File: src/rtl/alu_pkg.sv
// alu_pkg
//   Shared definitions for the multicycle ALU: opcode encodings, the
//   controller state encoding and the width of the iteration counter used
//   by the shift-add / restoring-division datapath.
//   No ports (package).
package alu_pkg;

  localparam logic [2:0] OP_ADD = 3'b000;
  localparam logic [2:0] OP_SUB = 3'b001;
  localparam logic [2:0] OP_AND = 3'b010;
  localparam logic [2:0] OP_OR  = 3'b011;
  localparam logic [2:0] OP_XOR = 3'b100;
  localparam logic [2:0] OP_MUL = 3'b101;
  localparam logic [2:0] OP_DIV = 3'b110;
  localparam logic [2:0] OP_CMP = 3'b111;

  typedef enum logic [1:0] {
    ST_IDLE = 2'd0,
    ST_MUL  = 2'd1,
    ST_DIV  = 2'd2,
    ST_DONE = 2'd3
  } state_t;

  // Counter must be able to hold the value WIDTH, hence clog2(WIDTH+1).
  function automatic int iter_cnt_width(input int width);
    return $clog2(width + 1);
  endfunction

endpackage

File: src/rtl/alu_muldiv_iter.sv
// alu_muldiv_iter
//   Iterative unsigned multiplier (shift-add) and divider (restoring),
//   one iteration per clock, WIDTH iterations per operation. The operands
//   are captured on the start edge; the following WIDTH edges each perform
//   one iteration. During the cycle of the last iteration 'done' is high and
//   res_lo/res_hi already show the final values, so the owner can capture
//   the result on the same edge that completes the operation.
// Ports:
//   clk, rst_n      clock, asynchronous active-low reset
//   start           load operands and begin an operation
//   op_div          1 = divide, 0 = multiply (sampled with start)
//   a, b            operands (a*b or a/b)
//   done            last iteration is happening this cycle
//   res_lo          product low half / quotient
//   res_hi          product high half / remainder
module alu_muldiv_iter
  import alu_pkg::*;
#(
  parameter int WIDTH = 8
) (
  input  logic             clk,
  input  logic             rst_n,
  input  logic             start,
  input  logic             op_div,
  input  logic [WIDTH-1:0] a,
  input  logic [WIDTH-1:0] b,
  output logic             done,
  output logic [WIDTH-1:0] res_lo,
  output logic [WIDTH-1:0] res_hi
);

  localparam int CW = iter_cnt_width(WIDTH);
  localparam logic [CW-1:0] LAST = CW'(WIDTH - 1);

  logic             busy;
  logic             div_q;
  logic [CW-1:0]    count;
  logic [WIDTH-1:0] hi_q;
  logic [WIDTH-1:0] lo_q;
  logic [WIDTH-1:0] opnd_q;

  logic [WIDTH-1:0] hi_next;
  logic [WIDTH-1:0] lo_next;
  logic [WIDTH:0]   sum;
  logic [WIDTH:0]   shifted;
  logic [WIDTH:0]   diff;

  // hi/lo are shared: for multiply they form the {accumulator, multiplier}
  // shift register, for divide they are {partial remainder, quotient}.
  always_comb begin
    sum     = {1'b0, hi_q} + {1'b0, opnd_q};
    shifted = {hi_q, lo_q[WIDTH-1]};
    diff    = shifted - {1'b0, opnd_q};
    hi_next = hi_q;
    lo_next = lo_q;
    if (div_q) begin
      // Partial remainder stays below the divisor, so a successful trial
      // subtraction always fits back into WIDTH bits.
      if (shifted >= {1'b0, opnd_q}) begin
        hi_next = diff[WIDTH-1:0];
        lo_next = {lo_q[WIDTH-2:0], 1'b1};
      end else begin
        hi_next = shifted[WIDTH-1:0];
        lo_next = {lo_q[WIDTH-2:0], 1'b0};
      end
    end else begin
      if (lo_q[0]) begin
        {hi_next, lo_next} = {sum, lo_q[WIDTH-1:1]};
      end else begin
        {hi_next, lo_next} = {1'b0, hi_q, lo_q[WIDTH-1:1]};
      end
    end
  end

  assign done   = busy && (count == LAST);
  assign res_lo = lo_next;
  assign res_hi = hi_next;

  // Operand load on start, then one iteration per cycle while busy.
  always_ff @(posedge clk or negedge rst_n) begin
    if (!rst_n) begin
      busy   <= 1'b0;
      div_q  <= 1'b0;
      count  <= '0;
      hi_q   <= '0;
      lo_q   <= '0;
      opnd_q <= '0;
    end else if (start) begin
      busy   <= 1'b1;
      div_q  <= op_div;
      count  <= '0;
      hi_q   <= '0;
      lo_q   <= op_div ? a : b;
      opnd_q <= op_div ? b : a;
    end else if (busy) begin
      hi_q <= hi_next;
      lo_q <= lo_next;
      if (done) begin
        busy  <= 1'b0;
        count <= '0;
      end else begin
        count <= count + 1'b1;
      end
    end
  end

endmodule

File: src/rtl/alu_multicycle.sv
// alu_multicycle
//   Unsigned ALU with valid/ready handshakes. Single-cycle operations
//   (add, sub, and, or, xor, compare, divide-by-zero) complete on the accept
//   edge; multiply and divide run WIDTH iterations in alu_muldiv_iter.
//   The result is held in DONE until the consumer takes it.
//   Optional feature: define ALU_MULTICYCLE_REM_EN to add rem_out
//   (division remainder).
// Ports:
//   clk, rst_n        clock, asynchronous active-low reset
//   in_valid/in_ready request handshake (a, b, alu_sel)
//   a, b, alu_sel     operands and opcode
//   out_valid/out_ready result handshake
//   alu_out           result
//   carry_out         carry / borrow / mul overflow / divide-by-zero
//   zero_out          alu_out == 0
//   rem_out           remainder (only with ALU_MULTICYCLE_REM_EN)
module alu_multicycle
  import alu_pkg::*;
#(
  parameter int WIDTH = 8
) (
  input  logic             clk,
  input  logic             rst_n,
  input  logic             in_valid,
  output logic             in_ready,
  input  logic [WIDTH-1:0] a,
  input  logic [WIDTH-1:0] b,
  input  logic [2:0]       alu_sel,
  output logic             out_valid,
  input  logic             out_ready,
  output logic [WIDTH-1:0] alu_out,
  output logic             carry_out,
  output logic             zero_out
`ifdef ALU_MULTICYCLE_REM_EN
  ,
  output logic [WIDTH-1:0] rem_out
`endif
);

  localparam logic [WIDTH-1:0] ONE = {{(WIDTH-1){1'b0}}, 1'b1};

  state_t           state;
  logic             iter_start;
  logic             iter_done;
  logic [WIDTH-1:0] iter_lo;
  logic [WIDTH-1:0] iter_hi;
  logic [WIDTH-1:0] simple_res;
  logic             simple_carry;
  logic [WIDTH:0]   add_full;
  logic             b_is_zero;

  assign in_ready  = (state == ST_IDLE);
  assign out_valid = (state == ST_DONE);
  assign b_is_zero = (b == '0);

  // Iterator starts only for multiply and non-zero divide; divide by zero
  // is resolved immediately as a single-cycle operation.
  assign iter_start = in_ready && in_valid &&
                      ((alu_sel == OP_MUL) || ((alu_sel == OP_DIV) && !b_is_zero));

  alu_muldiv_iter #(
    .WIDTH(WIDTH)
  ) u_iter (
    .clk    (clk),
    .rst_n  (rst_n),
    .start  (iter_start),
    .op_div (alu_sel == OP_DIV),
    .a      (a),
    .b      (b),
    .done   (iter_done),
    .res_lo (iter_lo),
    .res_hi (iter_hi)
  );

  // Results of the operations that finish on the accept edge.
  always_comb begin
    add_full     = {1'b0, a} + {1'b0, b};
    simple_res   = '0;
    simple_carry = 1'b0;
    case (alu_sel)
      OP_ADD: {simple_carry, simple_res} = add_full;
      OP_SUB: begin
        simple_res   = a - b;
        simple_carry = (a < b);
      end
      OP_AND: simple_res = a & b;
      OP_OR:  simple_res = a | b;
      OP_XOR: simple_res = a ^ b;
      OP_CMP: simple_res = (a == b) ? ONE : '0;
      OP_DIV: simple_carry = 1'b1;
      default: begin
        simple_res   = '0;
        simple_carry = 1'b0;
      end
    endcase
  end

  // Controller: accepts in IDLE, waits for the iterator in MUL/DIV and
  // holds the registered result in DONE until out_ready.
  always_ff @(posedge clk or negedge rst_n) begin
    if (!rst_n) begin
      state     <= ST_IDLE;
      alu_out   <= '0;
      carry_out <= 1'b0;
      zero_out  <= 1'b1;
`ifdef ALU_MULTICYCLE_REM_EN
      rem_out   <= '0;
`endif
    end else begin
      case (state)
        ST_IDLE: begin
          if (in_valid) begin
            if (alu_sel == OP_MUL) begin
              state <= ST_MUL;
            end else if ((alu_sel == OP_DIV) && !b_is_zero) begin
              state <= ST_DIV;
            end else begin
              state     <= ST_DONE;
              alu_out   <= simple_res;
              carry_out <= simple_carry;
              zero_out  <= (simple_res == '0);
`ifdef ALU_MULTICYCLE_REM_EN
              rem_out   <= '0;
`endif
            end
          end
        end
        ST_MUL: begin
          if (iter_done) begin
            state     <= ST_DONE;
            alu_out   <= iter_lo;
            carry_out <= |iter_hi;
            zero_out  <= (iter_lo == '0);
`ifdef ALU_MULTICYCLE_REM_EN
            rem_out   <= '0;
`endif
          end
        end
        ST_DIV: begin
          if (iter_done) begin
            state     <= ST_DONE;
            alu_out   <= iter_lo;
            carry_out <= 1'b0;
            zero_out  <= (iter_lo == '0);
`ifdef ALU_MULTICYCLE_REM_EN
            rem_out   <= iter_hi;
`endif
          end
        end
        ST_DONE: begin
          if (out_ready) begin
            state <= ST_IDLE;
          end
        end
        default: state <= ST_IDLE;
      endcase
    end
  end

endmodule

File: config.mk
export PLATFORM = ihp-sg13g2
export DESIGN_NAME = alu_multicycle
export DESIGN_NICKNAME = d
export VERILOG_FILES = /design/src/rtl/alu_pkg.sv /design/src/rtl/alu_muldiv_iter.sv /design/src/rtl/alu_multicycle.sv
export SDC_FILE = /design/constraint.sdc
export NUM_CORES = 1
export LEC_CHECK = 0
export BUFFER_PORTS_ARGS = -buffer_cell sg13g2_buf_1
export CORE_ASPECT_RATIO = 1.5
export CORE_MARGIN = 24
export CORE_UTILIZATION = 45
export DETAILED_ROUTE_END_ITERATION = 12
export PLACE_DENSITY = 0.69
export SLEW_MARGIN = 40
export SYNTH_ARGS = -nofsm -noshare
export SYNTH_HDL_FRONTEND = slang
export SYNTH_HIERARCHICAL = 1
export SYNTH_SLANG_ARGS = --single-unit
File: constraint.sdc
create_clock -name clk -period 2.3 [get_ports clk]
set_input_delay 0.23 -clock clk [delete_from_list [all_inputs] [get_ports clk]]
set_output_delay 0.23 -clock clk [all_outputs]
set_load 0.05 [all_outputs]
==> reports/results.ini, run 1 <==
[run_status]
status=finished, final reports clean

[cells_and_area]
syn2layout_area_growth_pct=6.22
diodes=0
final_core_util_pct=48.7
drive_above_1_share_pct=3.55
final_area_um2=8710
fin_cells=733
layout.cells.most_common_list=buf_1, nand2_1, nor2_1, o21ai_1, a21oi_1
layout_commonest_cell=buf_1
final_nets=752

[timing]
finalCriticalPeriod_ns=2.13
slew_headroom_pct=82.8
drv_fanout=0
setup_violations=0
slew_violations=0
fin_crit_sh_pct=92.5
skew_ns=0.00454
timing.setup.tns_ns=0
fmax_mhz=470
rsz0062_at_grt=no
worst_slew_pin_slew_ns=0.431
final_hold_viol_count=0

[setup_path]
cp_max_fo=5
cp-start-kind=register
required_ns=2.35
end_kind=register
crit_type=reg2reg
crit_arrival_ns=2.18

[cts]
htree_num_levels=3
postCtsSetupBuffers=0
cts_root_buffer=buf_8
cts_hold_buffers=0
cts_resized=0
tritoncts=done
cts_buffer_depth=2
cts_buffers=9
clk_pin_slew_ns=0.03
clock-sinks=42
worstSkewPairLatency_ns=0.17

[die]
rows=43
dieArea_um2=33700
num_io_pins=35
die_width_um=158
initial_utilization_pct=45.9
dieHeight_um=213
num_tap_cells=0
coreArea_um2=17900

[yosys]
yosysSeqAreaShare_pct=25.1
synth-seq-cells=42
synth_warnings=4
syn-num-nets=682
syn_area_per_cell_um2=12.4
synth_cell_types=38
synthCells=659
ys.flop_type=dfrbpq_1
syn-cell-area_um2=8200

[detailed_routing]
vias=5096
drtPass1Iterations=5
drt-initial-drc-count=361
wl_per_cell_um=25.9
ant_nets=0
wl_um=19000
drcViolationCount=0
vias_per_cell=6.95

[global_routing]
grt_pass1_vias=4657
grtUsageTotal_pct=7.66
grt_max_degree=9
antenna_found_initial=0
overflow=0
grt_pass1_wl_um=29800

[placed_design]
place.gp.congestion=0.512
place_area_um2=8440
dp.cells=715
dp_hpwl_um=15700
io_buffers=34

[power]
report.power.total_mw=4.65
power-per-cell-area_nw_per_um2=534
ir_drop_mv=4.85
p_leak_nw=597

[hold_path]
hp-class=reg2reg

[job]
maxCapViolations=0

==> report_power, final <==
part	internal (mW)	switching (mW)
sequential	1.44	0.251
clock	0.295	0.194
combinational	1.01	1.46
==> flip-flops by register name (all words and copies together), names as in the netlist <==
signal / cells
alu_out: 8
carry_out: 1
state: 2
u_iter/busy: 1
u_iter/count: 4
u_iter/div_q: 1
u_iter/hi_q: 8
u_iter/lo_q: 8
u_iter/opnd_q: 8
zero_out: 1
==> routing by layer <==
metal / wire [um] / share of wire, % / up-vias / GRT usage [%]
Metal5: 5 / 0.026 / - / 0
Metal3: 6500 / 34 / 257 / 9.24
Metal4: 1480 / 7.8 / 4 / 0.415
Metal1: - / - / 2484 / -
Metal2: 11000 / 58 / 2351 / 22.4
==> final timing paths <==
| path | depth (start not counted) | end | slack (ns) | startpoint |
|---|---|---|---|---|
| hold reg to reg | 2 | alu_out[7]$_DFFE_PN0P_ | 0.28 | alu_out[7]$_DFFE_PN0P_ |
| min in group asynchronous | 1 | alu_out[2]$_DFFE_PN0P_ | 0.32 | rst_n |
| hold / removal | 2 | alu_out[7]$_DFFE_PN0P_ | 0.28 | alu_out[7]$_DFFE_PN0P_ |
| setup reg to reg | 13 | carry_out$_DFFE_PN0P_ | 0.17 | u_iter/lo_q[7]$_DFFE_PN0P_ |
| setup / recovery | 13 | carry_out$_DFFE_PN0P_ | 0.17 | u_iter/lo_q[7]$_DFFE_PN0P_ |
| max in group asynchronous | 4 | u_iter/opnd_q[2]$_DFFE_PN0P_ | 1.34 | rst_n |
==> logic make-up (layout without fill, tap and decap cells) <==
group / after synthesis / in the layout / synth area share [%]
and+or+nand+nor: 310 / 310 / 33.3
AOI/OAI and AO/OA: 166 / 166 / 20.4
buffers and inverters: 75 / 149 / 7.99
DFF: 42 / 42 / 25.1
xor gates and xnor gates: 33 / 33 / 5.84
muxes: 33 / 33 / 7.33
==> cell usage after synthesis (all sizes together), types with 8 or more instances <==
cell type	count	area, um^2
inv	33	181
xnor2	25	363
a21o	11	140
buf	42	474
nand2	78	570
dfrbpq	42	2060
nand2b	16	156
xor2	8	116
nor4	16	218
nor3	27	245
a22oi	10	108
or2	12	111
nand3	26	236
a221oi	19	276
o21ai	68	617
mux2	33	601
a21oi	58	532
nor2	68	494
and2	14	127
nor2b	29	267
==> area by class of cell <==
class / count / area [um^2]
Fill cell: 1142 / 9160
Multi-Input combinational cell: 542 / 5480
Inverter: 33 / 181
Clock inverter: 6 / 32.7
Timing Repair Buffer: 101 / 738
Sequential cell: 42 / 2060
Clock buffer: 9 / 212
==> worst max-delay path: stages, from the launching register on <==
cell	delay (ns)
dfrbpq_1	0.23
nand2b_2	0.16
nor3_1	0.24
nor3_1	0.12
nor4_2	0.20
o21ai_1	0.11
mux2_1	0.15
mux2_1	0.17
and2_1	0.08
or4_1	0.20
nor3_1	0.14
a22oi_1	0.09
nand2_1	0.05
o21ai_1	0.05
==> metrics by stage <==
| stage | hold WS [ns] | setup WS, ns |
|---|---|---|
| after floorplan | 0.278 | 0.463 |
| after global placement | 0.273 | 0.223 |
| after detailed placement | 0.277 | 0.131 |
| after CTS | 0.286 | 0.137 |
| after global routing | 0.311 | 0.0176 |
| final | 0.285 | 0.172 |
No activity file was read; power rests on OpenSTA's default activity.
==> run 2: changes to the inputs <==
--- a/config.mk
+++ b/config.mk
@@ -11,6 +11,7 @@
 export CORE_UTILIZATION = 45
 export DETAILED_ROUTE_END_ITERATION = 12
 export PLACE_DENSITY = 0.69
+export RECOVER_POWER = 100
 export SLEW_MARGIN = 40
 export SYNTH_ARGS = -nofsm -noshare
 export SYNTH_HDL_FRONTEND = slang
==> run 2 against run 1 <==
Against the previous run: cell count is the same; flip-flop and latch count is the same; sequential share of layout area is essentially flat.
==> reports/results.ini, run 2 (synthesis results as in run 1) <==
[run_status]
status=finished, final reports clean

[timing]
setup_violations=0  ; unchanged
rsz0062_at_grt=no
fin_crit_sh_pct=92.7  ; +0.16 points
timing.setup.tns_ns=0  ; unchanged
skew_ns=0.00452  ; -0.0000223 ns
slew_violations=0  ; unchanged
drv_fanout=0  ; unchanged
timing.hold.ws_ns=0.285  ; -0.00000700 ns
setup_slack_ns=0.168  ; -0.00358 ns
finalCriticalPeriod_ns=2.13  ; +0.00358 ns
slew_headroom_pct=84.3  ; +1.5 points
final_hold_viol_count=0  ; unchanged
worst_slew_pin_slew_ns=0.395  ; -0.0368 ns
fmax_mhz=469  ; -0.17%

[die]
die_width_um=158  ; unchanged
num_io_pins=35  ; unchanged
dieHeight_um=213  ; unchanged
num_tap_cells=0  ; unchanged
dieArea_um2=33700  ; unchanged
initial_utilization_pct=45.9  ; unchanged
coreArea_um2=17900  ; unchanged
rows=43  ; unchanged

[cells_and_area]
layout.cells.most_common_list=buf_1, nand2_1, nor2_1, o21ai_1, a21oi_1
diodes=0  ; unchanged
fin_cells=733  ; unchanged
fill_cells=1145  ; +0.26%
syn2layout_area_growth_pct=6.00
final_core_util_pct=48.6  ; -0.10 points
drive_above_1_share_pct=3.14  ; -0.41 points
layout_commonest_cell=buf_1
multi_input_area_um2=5470  ; -0.30%
regArea_um2=2060  ; unchanged
final_nets=752  ; unchanged

[setup_path]
crit_slowest_cell=nor3_1
crit_family=simple AND/OR/NAND/NOR gates
critPathBufInv=0  ; unchanged
critPathMostFrequentCell=nor3_1
cp-start-kind=register
crit_arrival_ns=2.18  ; about the same
crit_type=reg2reg
slowest_delay_ns=0.24  ; about the same
crit_chain=nand2b_2, nor3_1, nor3_1, nor4_2, o21ai_1, mux2_1, mux2_1, and2_1, or4_1, nor3_1, a22oi_1, nand2_1, o21ai_1
end_kind=register
cp_max_fo=5  ; unchanged
required_ns=2.35  ; about the same

[cts]
clk_pin_slew_ns=0.03  ; about the same
worstSkewPairLatency_ns=0.17  ; about the same
clock-sinks=42  ; unchanged
cts_buffers=9  ; unchanged
postCtsSetupBuffers=0  ; unchanged
tritoncts=done
cts_hold_buffers=0  ; unchanged
cts_buffer_depth=2  ; unchanged
htree_num_levels=3  ; unchanged
cts_root_buffer=buf_8
cts_resized=0  ; unchanged

[detailed_routing]
wl_per_cell_um=26.0  ; +0.24%
vias=5110  ; +0.27%
vias_per_cell=6.97  ; +0.27%
drt-initial-drc-count=378  ; +4.7%
wl_um=19000  ; +0.24%
ant_nets=0  ; unchanged
drcViolationCount=0  ; unchanged
drtPass1Iterations=5  ; unchanged

[placed_design]
place.gp.congestion=0.512  ; unchanged
dp.cells=715  ; unchanged
io_buffers=34  ; unchanged
pre_cts_ws_ns=0.131  ; unchanged
dp_hpwl_um=15700  ; unchanged

[global_routing]
grt_pass1_vias=4657  ; unchanged
metal4_usage_pct=0.415  ; unchanged
grtUsageTotal_pct=7.66  ; unchanged
antenna_found_initial=0  ; unchanged
overflow=0  ; unchanged
top_usage_layer=Metal2
grt_max_degree=9  ; unchanged
gr-usage-metal3_pct=9.24  ; unchanged
grt_pass1_wl_um=29800  ; unchanged
metal2_usage_pct=22.4  ; unchanged

[power]
p_leak_nw=598  ; about the same
power-per-cell-area_nw_per_um2=535  ; +0.19%
ir_drop_mv=4.86  ; +0.19%

[job]
maxCapViolations=0  ; unchanged

[hold_path]
hp-class=reg2reg

[run 2: changes by cell type in the layout (fill, tap and decap cells not counted)]
cell	previous run	this run
nand2b_2	2	1
nand2b_1	14	15
nor4_1	12	13
buf_1	98	99
nor4_2	4	3
buf_2	3	2
[run 2: power by group]
| part | total [mW] | switching, mW | internal [mW] |
|---|---|---|---|
| clock | 0.489 | 0.194 | 0.295 |
| combinational | 2.46 | 1.45 | 1.01 |
| sequential | 1.69 | 0.252 | 1.44 |
[run 2: path summary, 6_finish.rpt]
check,startpoint,to,slack (ns),cells past startpoint
worst min register to register,alu_out[7]$_DFFE_PN0P_,alu_out[7]$_DFFE_PN0P_,0.28,2
worst max-delay path,u_iter/lo_q[7]$_DFFE_PN0P_,carry_out$_DFFE_PN0P_,0.17,13
worst max register to register,u_iter/lo_q[7]$_DFFE_PN0P_,carry_out$_DFFE_PN0P_,0.17,13
max in group asynchronous,rst_n,u_iter/opnd_q[2]$_DFFE_PN0P_,1.26,4
min in group asynchronous,rst_n,alu_out[2]$_DFFE_PN0P_,0.32,1
worst min-delay path,alu_out[7]$_DFFE_PN0P_,alu_out[7]$_DFFE_PN0P_,0.28,2
[run 2: tightest hold or removal path: cells and delay by family (launching register included)]
kind	cells	cell delay, ns
AND/OR/NAND/NOR	1	0.04
AO/OA/AOI/OAI	1	0.04
flip-flops	1	0.17
[run 2: metrics by stage]
stage	power [mW]	area, um^2
final	4.64	8690
after CTS	4.61	8680
after global placement	4.06	8440
after global routing	4.96	8690
after floorplan	3.62	8200
after detailed placement	4.11	8440
[run 2: layer usage]
metal / routed length, um / part of all wire, %
Metal2: 10900 / 57
Metal3: 6570 / 35
Metal4: 1570 / 8.3
Metal5: 2 / 0.011
[run 2: final cells by class]
| type | count | share of cell area, % |
|---|---|---|
| inverters | 33 | 2.09 |
| clock inverters | 6 | 0.376 |
| clock buffers | 9 | 2.44 |
| multi-input cells | 542 | 62.9 |
| repair buffers | 101 | 8.48 |
| flip-flops and latches | 42 | 23.7 |
